`src/rtl/gcd_pkg.sv`:
```
// gcd_pkg: shared types and defaults for the GCD engine.
//   gcd_state_e    : controller states, fetch A, fetch B, compute, present
//   DATA_WIDTH_DEF : default operand/result width (matches the operand FIFO)
package gcd_pkg;

    typedef enum logic [2:0] {
        REQ_A,
        CAP_A,
        REQ_B,
        CAP_B,
        CALC,
        DONE
    } gcd_state_e;

    localparam int DATA_WIDTH_DEF = 4;

endpackage

```
`src/rtl/gcd_datapath.sv`:
```
// gcd_datapath: operand registers and the subtractive Euclid step.
//   clk_i, rst_ni : clock, asynchronous active-low reset
//   i_load_a      : capture i_data into A
//   i_load_b      : capture i_data into B
//   i_step        : perform one Euclid step (or finish if terminal)
//   i_data        : operand word from the FIFO read port
//   o_done        : current A/B is terminal; the step this cycle writes the result
//   o_result      : last computed GCD, held until the next one finishes
module gcd_datapath
    import gcd_pkg::*;
#(
    parameter int DATA_WIDTH = DATA_WIDTH_DEF
) (
    input  logic                  clk_i,
    input  logic                  rst_ni,
    input  logic                  i_load_a,
    input  logic                  i_load_b,
    input  logic                  i_step,
    input  logic [DATA_WIDTH-1:0] i_data,
    output logic                  o_done,
    output logic [DATA_WIDTH-1:0] o_result
);

    logic [DATA_WIDTH-1:0] r_a;
    logic [DATA_WIDTH-1:0] r_b;
    logic [DATA_WIDTH-1:0] r_result;

    logic                  w_a_zero;
    logic                  w_b_zero;
    logic                  w_equal;
    logic                  w_a_gt_b;
    logic [DATA_WIDTH-1:0] w_final;

    assign w_a_zero = (r_a == '0);
    assign w_b_zero = (r_b == '0);
    assign w_equal  = (r_a == r_b);
    assign w_a_gt_b = (r_a > r_b);

    // A zero operand makes the other one the answer; equal operands are the answer.
    assign o_done  = w_b_zero | w_a_zero | w_equal;
    assign w_final = w_b_zero ? r_a : (w_a_zero ? r_b : r_a);

    always_ff @(posedge clk_i or negedge rst_ni) begin
        if (!rst_ni) begin
            r_a      <= '0;
            r_b      <= '0;
            r_result <= '0;
        end else begin
            if (i_load_a) begin
                r_a <= i_data;
            end
            if (i_load_b) begin
                r_b <= i_data;
            end
            if (i_step) begin
                if (o_done) begin
                    r_result <= w_final;
                end else if (w_a_gt_b) begin
                    r_a <= r_a - r_b;
                end else begin
                    r_b <= r_b - r_a;
                end
            end
        end
    end

    assign o_result = r_result;

endmodule

```
`src/rtl/gcd_engine.sv`:
```
// gcd_engine: pops operand pairs (A then B) from a FIFO, computes GCD by
// repeated subtraction and offers the result on a valid/ready port.
//   clk_i, rst_ni  : clock, asynchronous active-low reset
//   fifo_empty_i   : FIFO empty flag
//   fifo_rd_en_o   : FIFO pop request
//   fifo_data_i    : FIFO read data, valid the cycle after a pop
//   result_o       : GCD result, held after the handshake
//   result_valid_o : result available
//   result_ready_i : downstream accepts result
//   busy_o         : engine is not idle waiting for operand A
//
// state | meaning
// REQ_A | pop operand A as soon as the FIFO is non-empty
// CAP_A | FIFO data for A arrives, load A
// REQ_B | pop operand B as soon as the FIFO is non-empty
// CAP_B | FIFO data for B arrives, load B
// CALC  | one subtraction step per cycle until terminal
// DONE  | present result, wait for result_ready_i
module gcd_engine
    import gcd_pkg::*;
#(
    parameter int DATA_WIDTH = DATA_WIDTH_DEF
) (
    input  logic                  clk_i,
    input  logic                  rst_ni,
    input  logic                  fifo_empty_i,
    output logic                  fifo_rd_en_o,
    input  logic [DATA_WIDTH-1:0] fifo_data_i,
    output logic [DATA_WIDTH-1:0] result_o,
    output logic                  result_valid_o,
    input  logic                  result_ready_i,
    output logic                  busy_o
);

    gcd_state_e r_state;
    gcd_state_e w_state_next;

    logic w_pop;
    logic w_load_a;
    logic w_load_b;
    logic w_step;
    logic w_valid;
    logic w_done;

    always_ff @(posedge clk_i or negedge rst_ni) begin
        if (!rst_ni) begin
            r_state <= REQ_A;
        end else begin
            r_state <= w_state_next;
        end
    end

    always_comb begin
        w_state_next = r_state;
        w_pop        = 1'b0;
        w_load_a     = 1'b0;
        w_load_b     = 1'b0;
        w_step       = 1'b0;
        w_valid      = 1'b0;
        case (r_state)
            REQ_A: begin
                if (!fifo_empty_i) begin
                    w_pop        = 1'b1;
                    w_state_next = CAP_A;
                end
            end
            CAP_A: begin
                w_load_a     = 1'b1;
                w_state_next = REQ_B;
            end
            REQ_B: begin
                if (!fifo_empty_i) begin
                    w_pop        = 1'b1;
                    w_state_next = CAP_B;
                end
            end
            CAP_B: begin
                w_load_b     = 1'b1;
                w_state_next = CALC;
            end
            CALC: begin
                w_step = 1'b1;
                if (w_done) begin
                    w_state_next = DONE;
                end
            end
            DONE: begin
                w_valid = 1'b1;
                if (result_ready_i) begin
                    w_state_next = REQ_A;
                end
            end
            default: begin
                w_state_next = REQ_A;
            end
        endcase
    end

    // The state register sits at REQ_A throughout reset, so the pop request
    // must be masked by the reset itself or the FIFO would drain during reset.
    assign fifo_rd_en_o   = w_pop & rst_ni;
    assign result_valid_o = w_valid;
    assign busy_o         = (r_state != REQ_A);

    gcd_datapath #(
        .DATA_WIDTH (DATA_WIDTH)
    ) u_datapath (
        .clk_i    (clk_i),
        .rst_ni   (rst_ni),
        .i_load_a (w_load_a),
        .i_load_b (w_load_b),
        .i_step   (w_step),
        .i_data   (fifo_data_i),
        .o_done   (w_done),
        .o_result (result_o)
    );

endmodule

```
`config.mk`:
```
export PLATFORM = asap7
export DESIGN_NAME = gcd_engine
export DESIGN_NICKNAME = d
export VERILOG_FILES = /design/src/rtl/gcd_pkg.sv /design/src/rtl/gcd_datapath.sv /design/src/rtl/gcd_engine.sv
export SDC_FILE = /design/constraint.sdc
export NUM_CORES = 1
export LEC_CHECK = 0
export BUFFER_PORTS_ARGS = -buffer_cell BUFx2_ASAP7_75t_R
export CORE_MARGIN = 1
export CORE_UTILIZATION = 45
export CORNER = TC
export DETAILED_ROUTE_END_ITERATION = 6
export PLACE_DENSITY = 0.66
export SETUP_SLACK_MARGIN = 40.0
export SLEW_MARGIN = 25
export SYNTH_ARGS = -nofsm -noshare
export SYNTH_HDL_FRONTEND = slang
export SYNTH_SLANG_ARGS = --single-unit
export TNS_END_PERCENT = 5
```
`constraint.sdc`:
```
# times in ps, capacitances in fF
create_clock -name clk_i -period 985 [get_ports clk_i]
set_input_delay 98.5 -clock clk_i [delete_from_list [all_inputs] [get_ports clk_i]]
set_output_delay 98.5 -clock clk_i [all_outputs]
set_load 3 [all_outputs]
```
Yosys cells after proc, flatten, opt, wreduce, memory -nomap -nowiden. Cells that the tools add are included.

Logic and storage cells: 48. Output and inout port bits: 7. Input bits: 8. Register bits: 15.

Equal/unequal tests: 10. Magnitude comparators: 1. Reductions and logical operators: 7. Bitwise gates (word level): 3. Muxes and demuxes: 21. $add $sub $neg: 2.

Operators by type and width (count): 4-bit 2-to-1 mux (10); 3-bit case mux with 6 select lines (1); 3-bit 2-to-1 mux (4); 4-bit zero test (2); 4-bit subtractor (2); 3-bit by 2-bit == test with 1-bit output, second input constant (2); 3-bit == test, second input constant (2); 1-bit 2-to-1 mux (6); 2-bit inequality test, second input constant (3); 4-bit == test (1); 4-bit > comparator (1); 4-bit AND reduction (1); 3-bit by 1-bit == test with 1-bit output, second input constant (1); 3-bit zero test (1); 3-bit nonzero test (1); 2-bit by 1-bit inequality test with 1-bit output, second input constant (1); 1-bit bitwise OR (2); 2-bit AND reduction (1); 2-bit OR reduction (1); 1-bit AND (1).

Depth between registers and ports, before layout. Gate-level depths: netlist (run 1).

Depth in word-level cells: 6. Depth in mapped cells: 9. Gate-level depth less buffers: 8.

Cells and area by module. Synthesis (run 1) repeated with hierarchy kept, for this count alone.

Cells, all modules: 139. Area, all modules: 18.196 sq um.

Modules (own cells, without submodules): gcd_datapath (seq. area each 4.549 sq um, area an instance 14.770 sq um, times used 1, cells each 113); gcd_engine (seq. area each 1.137 sq um, area an instance 3.426 sq um, times used 1, cells each 26).

Least setup slack after synthesis (run 1). OpenSTA, ideal clock, no wires.

Path type: reg2reg. From: reg u_datapath.r_b[0]. To: reg u_datapath.r_a[0]. Period minus slack after synthesis: 332.0 ps. Buffers on the path: 0. Data required time: 976.5 ps. Stages on the path, launching flop included: 9. Library setup time: 8.5 ps. Data arrival time: 323.5 ps. Setup slack: 653.0 ps. Cells stage by stage: DFFASRHQNx1 INVx1 AND2x2 FAx1 MAJx2 MAJx3 AND2x2 AO21x1 AO222x2.

Word-level cells in the longest chain between the ends: 5. Elaborated cells on any way between the ends: 9. Classes of those cells: 1 x add/sub; 1 x order compare; 1 x eq/ne; 3 x mux; 2 x bitwise; 1 x reduce/logical.

RTL lines: start: declaration (line gcd_datapath.sv:25) `logic [DATA_WIDTH-1:0] r_b;`; start signal: assignment (line gcd_datapath.sv:53) `r_b <= i_data;`; start signal: assignment (line gcd_datapath.sv:61) `r_b <= r_b - r_a;`; parallel branches: the longest is 3 deep, another holds 4-bit subtractor; 4-bit 2-to-1 mux * (line gcd_datapath.sv:56) `if (o_done) begin`; 4-bit 2-to-1 mux * (line gcd_datapath.sv:55) `if (i_step) begin`; end signal: assignment (line gcd_datapath.sv:50) `r_a <= i_data;`; end signal: assignment (line gcd_datapath.sv:59) `r_a <= r_a - r_b;`; end: declaration (line gcd_datapath.sv:24) `logic [DATA_WIDTH-1:0] r_a;`.

Every way passes the cells marked *. A chain may end at the register's enable or synchronous reset.

Worst setup path after layout (run 1). Ends and elaborated chain as after synthesis.

==> flow_summary.json, run 1 <==
{
  "grt_setup_unrepaired": "no",
  "min_period_over_period": 0.362,
  "reg2reg_depth": 8,
  "port_buffers": 14,
  "track_usage": 0.0634,
  "cts.sinks": 15,
  "htree_levels": 1,
  "timing.rr.end": "u_datapath.r_a[0]$_DFF_PN0_",
  "postCtsHoldBufs": 0,
  "power_frac_comb": 0.649,
  "die-area_um2": 67.8,
  "p_clk_frac": 0.062,
  "ys_seq_area_frac": 0.325,
  "crit_required_ps": 1025,
  "cts_buffer_depth": 2,
  "switchingPower_mw": 0.0716,
  "p_int_mw": 0.0916,
  "cp-start-kind": "flip-flop",
  "cp_cell_sequence": "INVx1, AND2x2, FAx1, MAJx2, MAJx3, AND2x2, AO21x1, AO222x2",
  "cp.depth": 8,
  "slowest_stage": "DFFASRHQNx1",
  "area_growth_pct": 15.2,
  "synth_cell_types": 33,
  "p_seq_frac": 0.289,
  "wirelength_um": 326,
  "drc_errors": 0,
  "drt_pass1_iterations": 3,
  "outcome": "finished clean",
  "final-setup-viol-count": 0,
  "clk_pin_slew_ps": 29,
  "power_density_mw_per_mm2": 8110,
  "crit_buf_inv": 1,
  "synth_top_flop_cell": "DFFASRHQNx1",
  "fp-row-count": 22,
  "grt_pass1_vias": 1163,
  "multi_input_area_um2": 10.2,
  "drv_cap": 0,
  "vdd_drop_max_mv": 1.76,
  "fin_crit_ps": 357,
  "place_congestion": 0.467,
  "synthesis.area_um2": 17.5,
  "insertedDiodeCount": 0,
  "clk_latency_ps": 44,
  "switching_share": 0.438,
  "drive_gt1_frac": 0.329,
  "r2r_setup_slack_ps": 628,
  "wl_per_cell_um": 1.59,
  "ys_seq_elements": 15,
  "hold_class": "input pin to asynchronous set/reset pin",
  "viasPerCell": 6.29,
  "ctsResizeCount": 0,
  "slowest_delay_ps": 79,
  "arrival_ps": 396,
  "first_iter_violations": 28,
  "stdcell_count": 205,
  "synth_area_per_cell_um2": 0.131,
  "finClkSkew_ps": 3.40,
  "r2r-start": "u_datapath.r_b[0]$_DFF_PN0_",
  "worstMarginPinSlew_ps": 110,
  "die_y_um": 8.23,
  "critPathMostFrequentCell": "AND2x2",
  "cts-root-buf": "BUFx2",
  "yosysWarnings": 1,
  "synthCells": 133,
  "fill_cells": 189,
  "path_max_fanout": 7,
  "tritoncts": "done",
  "tns_ps": 0,
  "leakagePower_nw": 12.7,
  "placed_cells": 201,
  "synthArstFlopShare": 1.00,
  "max_slew_margin": 0.657,
  "num_vias": 1289,
  "cts_buffers": 3,
  "num-nets-final": 172,
  "die_x_um": 8.23,
  "cts_setup_buffers": 0,
  "coreArea_um2": 36.6,
  "crit_family": "adder cells",
  "ff_latch_area_um2": 5.69,
  "fmaxAchievable_mhz": 2800,
  "layout_common_cells": "22 x INVx1, 18 x BUFx2, 15 x AO21x1, 15 x DFFASRHQNx1, 15 x TIEHIx1",
  "cp-end-kind": "flip-flop",
  "power_mw": 0.163,
  "layout_commonest_cell": "INVx1",
  "hpwl_um": 252,
  "grt_max_degree": 17,
  "slew_violations": 0,
  "finalHoldViolations": 0,
  "ant_nets": 0,
  "grt_pass1_wl_um": 543,
  "worstSetupPathType": "flip-flop to flip-flop",
  "start_util": 0.478,
  "overflow": 0,
  "num_io_pins": 15
}
## logic make-up (layout without fill, tap and decap cells)
logic type | count (synthesis) | count (layout) | share of synthesized area
and+or+nand+nor | 42 | 42 | 0.240
AOI/OAI and AO/OA | 38 | 38 | 0.242
buffers and inverters | 26 | 40 | 0.0867
DFF | 15 | 15 | 0.325
adders and majority gates | 4 | 4 | 0.0392
xor gates and xnor gates | 7 | 7 | 0.0642
other | 1 | 15 | 0.00250
## cells in the mapped netlist, types with 2 or more instances
library cell / n / share of area
XOR2x2: 3 / 0.028
AOI21x1: 2 / 0.013
AO32x1: 3 / 0.020
AO221x1: 2 / 0.017
XNOR2x2: 4 / 0.037
OR5x1: 3 / 0.020
FAx1: 2 / 0.023
BUFx6f: 3 / 0.025
NOR3x1: 2 / 0.018
OR3x1: 4 / 0.020
AND2x2: 8 / 0.040
NAND2x1: 6 / 0.030
AO222x2: 2 / 0.020
AND4x1: 3 / 0.018
NOR2x1: 4 / 0.020
INVx1: 22 / 0.055
AND3x1: 7 / 0.035
DFFASRHQNx1: 15 / 0.33
AO21x1: 15 / 0.075
OA21x2: 10 / 0.058
## power by group through the flow
stage          clock network [mW]  registers [mW]  logic (mW)
2_1_floorplan                   0          0.0407       0.103
3_3_place_gp                    0          0.0472       0.105
3_5_place_dp                    0          0.0473       0.105
4_1_cts                    0.0103          0.0468       0.106
5_1_grt                    0.0108          0.0479       0.111
6_report                   0.0102          0.0471       0.106
## worst max-delay path by stage
stage / startpoint / to
3_3_place_gp: u_datapath.r_b[0]$_DFF_PN0_ / u_datapath.r_a[0]$_DFF_PN0_
2_1_floorplan: u_datapath.r_b[0]$_DFF_PN0_ / u_datapath.r_a[0]$_DFF_PN0_
3_5_place_dp: u_datapath.r_b[0]$_DFF_PN0_ / u_datapath.r_a[0]$_DFF_PN0_
6_report: u_datapath.r_b[0]$_DFF_PN0_ / u_datapath.r_a[0]$_DFF_PN0_
5_1_grt: u_datapath.r_b[0]$_DFF_PN0_ / u_datapath.r_a[0]$_DFF_PN0_
4_1_cts: u_datapath.r_b[0]$_DFF_PN0_ / u_datapath.r_a[0]$_DFF_PN0_
## per-stage QoR
step / setup slack [ps] / area [um2] / hold WS (ps) / util
after floorplan: 653 / 18.1 / 69.0 / -
after global placement: 641 / 19.8 / 71.0 / 0.543
after detailed placement: 635 / 19.8 / 70.7 / 0.543
after CTS: 631 / 20.1 / 57.1 / 0.551
after global routing: 620 / 20.1 / 56.4 / 0.551
final: 628 / 20.1 / 56.4 / 0.551
## flip-flops by register name, indices dropped and copies added (netlist names)
signal / cells
u_datapath.o_result: 4
u_datapath.r_a: 4
u_datapath.r_b: 4
r_state: 3
## layer usage
layer / vias up / wire (um) / GRT usage
M7: - / 0 / 0
M6: 0 / 0 / 0
M5: 0 / 8 / 0.0155
M4: 12 / 37 / 0.0215
M3: 82 / 156 / 0.123
M2: 696 / 123 / 0.150
M1: 499 / - / -
## layout make-up
class                   instances  area share
multi-input cells              91       0.508
flip-flops and latches         15       0.282
well taps                      44      0.0637
repair buffers                 14      0.0507
inverters                      22      0.0478
tie cells                      15      0.0326
clock buffers                   4      0.0145
Note: power is estimated with default switching activity, not from simulation.
==> run 2, diff against run 1 <==
Settings changed: PLACE_DENSITY 0.66 to 0.68.
Clock period 985 ps to 320 ps, I/O delays scaled along.
==> flow_summary.json, run 2 (synthesized netlist as in run 1, its figures left out) <==
{
  "outcome": "finished clean",
  "tns_ps": 0,
  "reg2reg_depth": 7,
  "insertedDiodeCount": 0,
  "clk_latency_ps": 44,
  "vdd_drop_max_mv": 6.03,
  "die_x_um": 8.23,
  "crit_start": "u_datapath.r_a[1]$_DFF_PN0_",
  "first_iter_violations": 63,
  "slew_violations": 0,
  "ff_latch_area_um2": 5.69,
  "htree_levels": 1,
  "p_int_mw": 0.320,
  "grt_setup_unrepaired": "yes",
  "fill_cells": 215,
  "drt_pass1_iterations": 2,
  "r2r-start": "u_datapath.r_a[1]$_DFF_PN0_",
  "fp-row-count": 22,
  "cts-root-buf": "BUFx2",
  "clk_pin_slew_ps": 29,
  "power_frac_comb": 0.723,
  "grt_max_degree": 17,
  "coreArea_um2": 36.6,
  "m3_usage": 0.139,
  "grt_pass1_wl_um": 605,
  "power_mw": 0.555,
  "final.setup.worst_slack_ps": 22.7,
  "multi_input_area_um2": 10.6,
  "crit_required_ps": 359,
  "place_ws_ps": 17.6,
  "num_vias": 1373,
  "drc_errors": 0,
  "num-nets-final": 190,
  "arrival_ps": 337,
  "worstMarginPinSlew_ps": 74.1,
  "viasPerCell": 6.16,
  "timing.rr.end": "u_datapath.r_b[0]$_DFF_PN0_",
  "r2r_setup_slack_ps": 23,
  "die-area_um2": 67.8,
  "leakagePower_nw": 15.3,
  "p_clk_frac": 0.056,
  "grt.busiest_layer": "M2",
  "finClkSkew_ps": 3.59,
  "layout_commonest_cell": "INVx1",
  "wirelength_um": 354,
  "area_growth_pct": 26.0,
  "tritoncts": "done",
  "overflow": 0,
  "die_y_um": 8.23,
  "wl_per_cell_um": 1.59,
  "grt_pass1_vias": 1307,
  "globalRoutem4Util": 0.0221,
  "hpwl_um": 271,
  "start_util": 0.478,
  "num_io_pins": 15,
  "layout_common_cells": "21 x INVx1, 19 x BUFx2, 17 x BUFx3",
  "gr-usage-m2": 0.165,
  "p_seq_frac": 0.221,
  "hold_class": "input pin to asynchronous set/reset pin",
  "place_congestion": 0.505,
  "finalHoldViolations": 0,
  "worstSetupPathType": "flip-flop to flip-flop",
  "cp-end-kind": "flip-flop",
  "drive_gt1_frac": 0.419,
  "power_density_mw_per_mm2": 25200,
  "cts_buffer_depth": 2,
  "cts_buffers": 3,
  "fmaxAchievable_mhz": 3360,
  "fin_crit_ps": 297,
  "drv_cap": 0,
  "path_max_fanout": 7,
  "cts.sinks": 15,
  "ant_nets": 0,
  "cp-start-kind": "flip-flop",
  "track_usage": 0.0715,
  "min_period_over_period": 0.929,
  "switchingPower_mw": 0.235,
  "final-setup-viol-count": 0,
  "switching_share": 0.423,
  "port_buffers": 14,
  "max_slew_margin": 0.768
}
==> run 2: cell types whose count changed in the layout (fill, tap and decap cells not counted), sizes merged <==
cell | previous run | this run
BUF | 18 | 36
==> run 2: metal layers <==
metal / wire [um] / vias up
M4: 44 / 15
M6: 0 / 0
M7: 0 / -
M2: 122 / 736
M3: 174 / 86
M1: - / 534
M5: 12 / 2
==> run 2: power by group through the flow <==
stage                     sequential (mW)  clock [mW]  combinational [mW]
final                               0.122      0.0312               0.402
after CTS                           0.122      0.0315               0.400
after floorplan                     0.126           0               0.321
after global placement              0.127           0               0.372
after detailed placement            0.127           0               0.374
after global routing                0.125      0.0335               0.420
==> run 2: how the worst max path moves through the flow <==
stage                                              to  depth (start not counted)
after detailed placement  u_datapath.r_b[0]$_DFF_PN0_                          8
after global placement    u_datapath.r_b[0]$_DFF_PN0_                          8
after global routing      u_datapath.r_b[0]$_DFF_PN0_                          7
after floorplan           u_datapath.r_b[0]$_DFF_PN0_                          8
final                     u_datapath.r_b[0]$_DFF_PN0_                          7
after CTS                 u_datapath.r_b[0]$_DFF_PN0_                          7
==> run 2: metrics by stage <==
| step | cell area, um2 | hold slack, ps | util | cells |
|---|---|---|---|---|
| final | 22.0 | 4.49 | 0.602 | 223 |
| after global routing | 22.0 | 3.85 | 0.602 | 223 |
| after CTS | 21.9 | 4.94 | 0.600 | 222 |
| after detailed placement | 20.8 | 43.2 | 0.570 | 211 |
| after global placement | 20.8 | 43.3 | 0.570 | 211 |
| after floorplan | 18.2 | 10.8 | - | 147 |
==> run 2: cell type report <==
| type | count | area share |
|---|---|---|
| tie cells | 15 | 0.0298 |
| well taps | 44 | 0.0582 |
| clock buffers | 4 | 0.0132 |
| inverters | 22 | 0.0443 |
| flip-flops and latches | 15 | 0.258 |
| repair buffers | 32 | 0.117 |
| multi-input cells | 91 | 0.479 |
==> run 2: critical path, cell delays in order, from the launching register on <==
cell and delay, ps:
DFFASRHQNx1 82, BUFx3 30, XNOR2x2 28, AND4x2 41, OR2x6 29, NOR2x2 18
AO21x1 24, AO222x2 38
==> run 2: what timing repair did <==
item / in CTS / in global routing
setup endpoints to repair: 12 / 12
pin swaps: 6 / 1
hold endpoints to repair: 15 / 0
setup buffers: 6 / 1
gates cloned: 0 / 0
hold buffers: 1 / 0
gates resized for setup: 3 / 0
==> run 3, diff against run 2 <==
Settings changed: PLACE_DENSITY 0.68 to 0.72.
Clock period 320 ps to 330 ps, I/O delays scaled along.
==> flow_summary.json, run 3 (synthesized netlist as in run 1, its figures left out) <==
{
  "outcome": "finished clean",
  "num_io_pins": 15,
  "hpwl_um": 270,
  "final-setup-viol-count": 0,
  "slowest_delay_ps": 69,
  "die_y_um": 8.23,
  "max_slew_margin": 0.761,
  "area_growth_pct": 24.4,
  "final.setup.worst_slack_ps": 28.4,
  "utilization": 0.595,
  "cts-root-buf": "BUFx2",
  "crit_buf_inv": 1,
  "cp-start-kind": "flip-flop",
  "leakagePower_nw": 15.1,
  "layout_common_cells": "21 x INVx1, 18 x BUFx2, 15 x AO21x1, 15 x DFFASRHQNx1, 15 x TIEHIx1",
  "layout_commonest_cell": "INVx1",
  "wl_per_cell_um": 1.64,
  "grt_pass1_vias": 1286,
  "clk_pin_slew_ps": 30,
  "finish.instance_area_um2": 21.8,
  "fill_cells": 195,
  "drt_pass1_iterations": 2,
  "place_congestion": 0.518,
  "num-nets-final": 187,
  "drv_cap": 0,
  "start_util": 0.478,
  "power_mw": 0.540,
  "grt_setup_unrepaired": "yes",
  "cts.sinks": 15,
  "tritoncts": "done",
  "first_iter_violations": 50,
  "hold_class": "input pin to asynchronous set/reset pin",
  "fp-row-count": 22,
  "tns_ps": 0,
  "clk_latency_ps": 45,
  "finClkSkew_ps": 3.40,
  "slew_violations": 0,
  "die_x_um": 8.23,
  "crit_required_ps": 371,
  "worstMarginPinSlew_ps": 76.5,
  "port_buffers": 14,
  "insertedDiodeCount": 0,
  "place_ws_ps": 27.9,
  "crit_family": "adder cells",
  "ant_nets": 0,
  "finalHoldViolations": 0,
  "grt_max_degree": 17,
  "arrival_ps": 343,
  "drc_errors": 0,
  "grt_pass1_wl_um": 581,
  "drive_gt1_frac": 0.392,
  "die-area_um2": 67.8,
  "coreArea_um2": 36.6,
  "track_usage": 0.0684,
  "placed_area_um2": 20.8,
  "overflow": 0,
  "htree_levels": 1,
  "min_period_over_period": 0.914,
  "fmaxAchievable_mhz": 3320,
  "power_density_mw_per_mm2": 24800,
  "cts_buffers": 3,
  "worstSetupPathType": "flip-flop to flip-flop",
  "slowest_stage": "DFFASRHQNx1",
  "fin_crit_ps": 302,
  "cp-end-kind": "flip-flop",
  "path_max_fanout": 7,
  "num_vias": 1427,
  "wirelength_um": 361,
  "viasPerCell": 6.49,
  "cp_cell_sequence": "INVx2, AND2x4, FAx1, MAJx2, MAJx3, AND2x4, AO21x1, AO222x2",
  "critPathMostFrequentCell": "AND2x4",
  "cts_buffer_depth": 2,
  "vdd_drop_max_mv": 6.40
}
==> run 3: path summary, 6_finish.rpt <==
| kind | startpoint | to | slack [ps] | cells past startpoint |
|---|---|---|---|---|
| max | u_datapath.r_b[0]$_DFF_PN0_ | u_datapath.r_a[0]$_DFF_PN0_ | 28 | 8 |
| max in group asynchronous | rst_ni | u_datapath.r_b[3]$_DFF_PN0_ | 304 | 2 |
| min in group clk_i | fifo_empty_i | r_state[0]$_DFFE_PN0P_ | 8 | 3 |
| min | rst_ni | r_state[2]$_DFFE_PN0P_ | 4 | 2 |
| min reg2reg | u_datapath.o_result[3]$_DFFE_PN0P_ | u_datapath.o_result[3]$_DFFE_PN0P_ | 69 | 2 |
| max reg2reg | u_datapath.r_b[0]$_DFF_PN0_ | u_datapath.r_a[0]$_DFF_PN0_ | 28 | 8 |
==> run 3: through the flow <==
step | hold slack [ps] | instances
after detailed placement | 44.2 | 210
after global routing | 2.55 | 220
after floorplan | 11.8 | 147
final | 3.59 | 220
after CTS | 4.54 | 217
after global placement | 44.3 | 210
==> run 3: worst reg2reg max path, delay by kind of cell (launching register included) <==
kind	cells	stage delay, ps
fa+ha+maj	3	103
flops	1	69
compound gates	2	61
simple gates	2	50
buf+inv	1	15
==> run 3: layer usage <==
metal | wire [um] | GRT usage
M2 | 121 | 0.154
M3 | 176 | 0.135
M4 | 46 | 0.0184
M5 | 16 | 0.0284
M6 | 0 | 0
M7 | 0 | 0
==> run 3: timing repair <==
item                                    in CTS  in global routing
endpoints found under the hold margin       15                  0
setup buffers                                2                  3
resized for setup                            0                  0
pin swaps                                    3                  2
endpoints found under the setup margin      10                 12
hold buffers                                 1                  0
==> run 3: area by class of cell <==
class                   count  area [um2]  share of cell area
repair buffers             29        2.38               0.109
well taps                  44        1.28              0.0590
flip-flops and latches     15        5.69               0.261
clock buffers               4       0.423              0.0194
inverters                  22       0.977              0.0449
multi-input cells          91        10.4               0.476
tie cells                  15       0.656              0.0302
==> run 3: where the power goes <==
group          internal, mW  switching (mW)
Sequential           0.0921          0.0296
Clock                0.0220          0.0192
Combinational         0.199           0.178
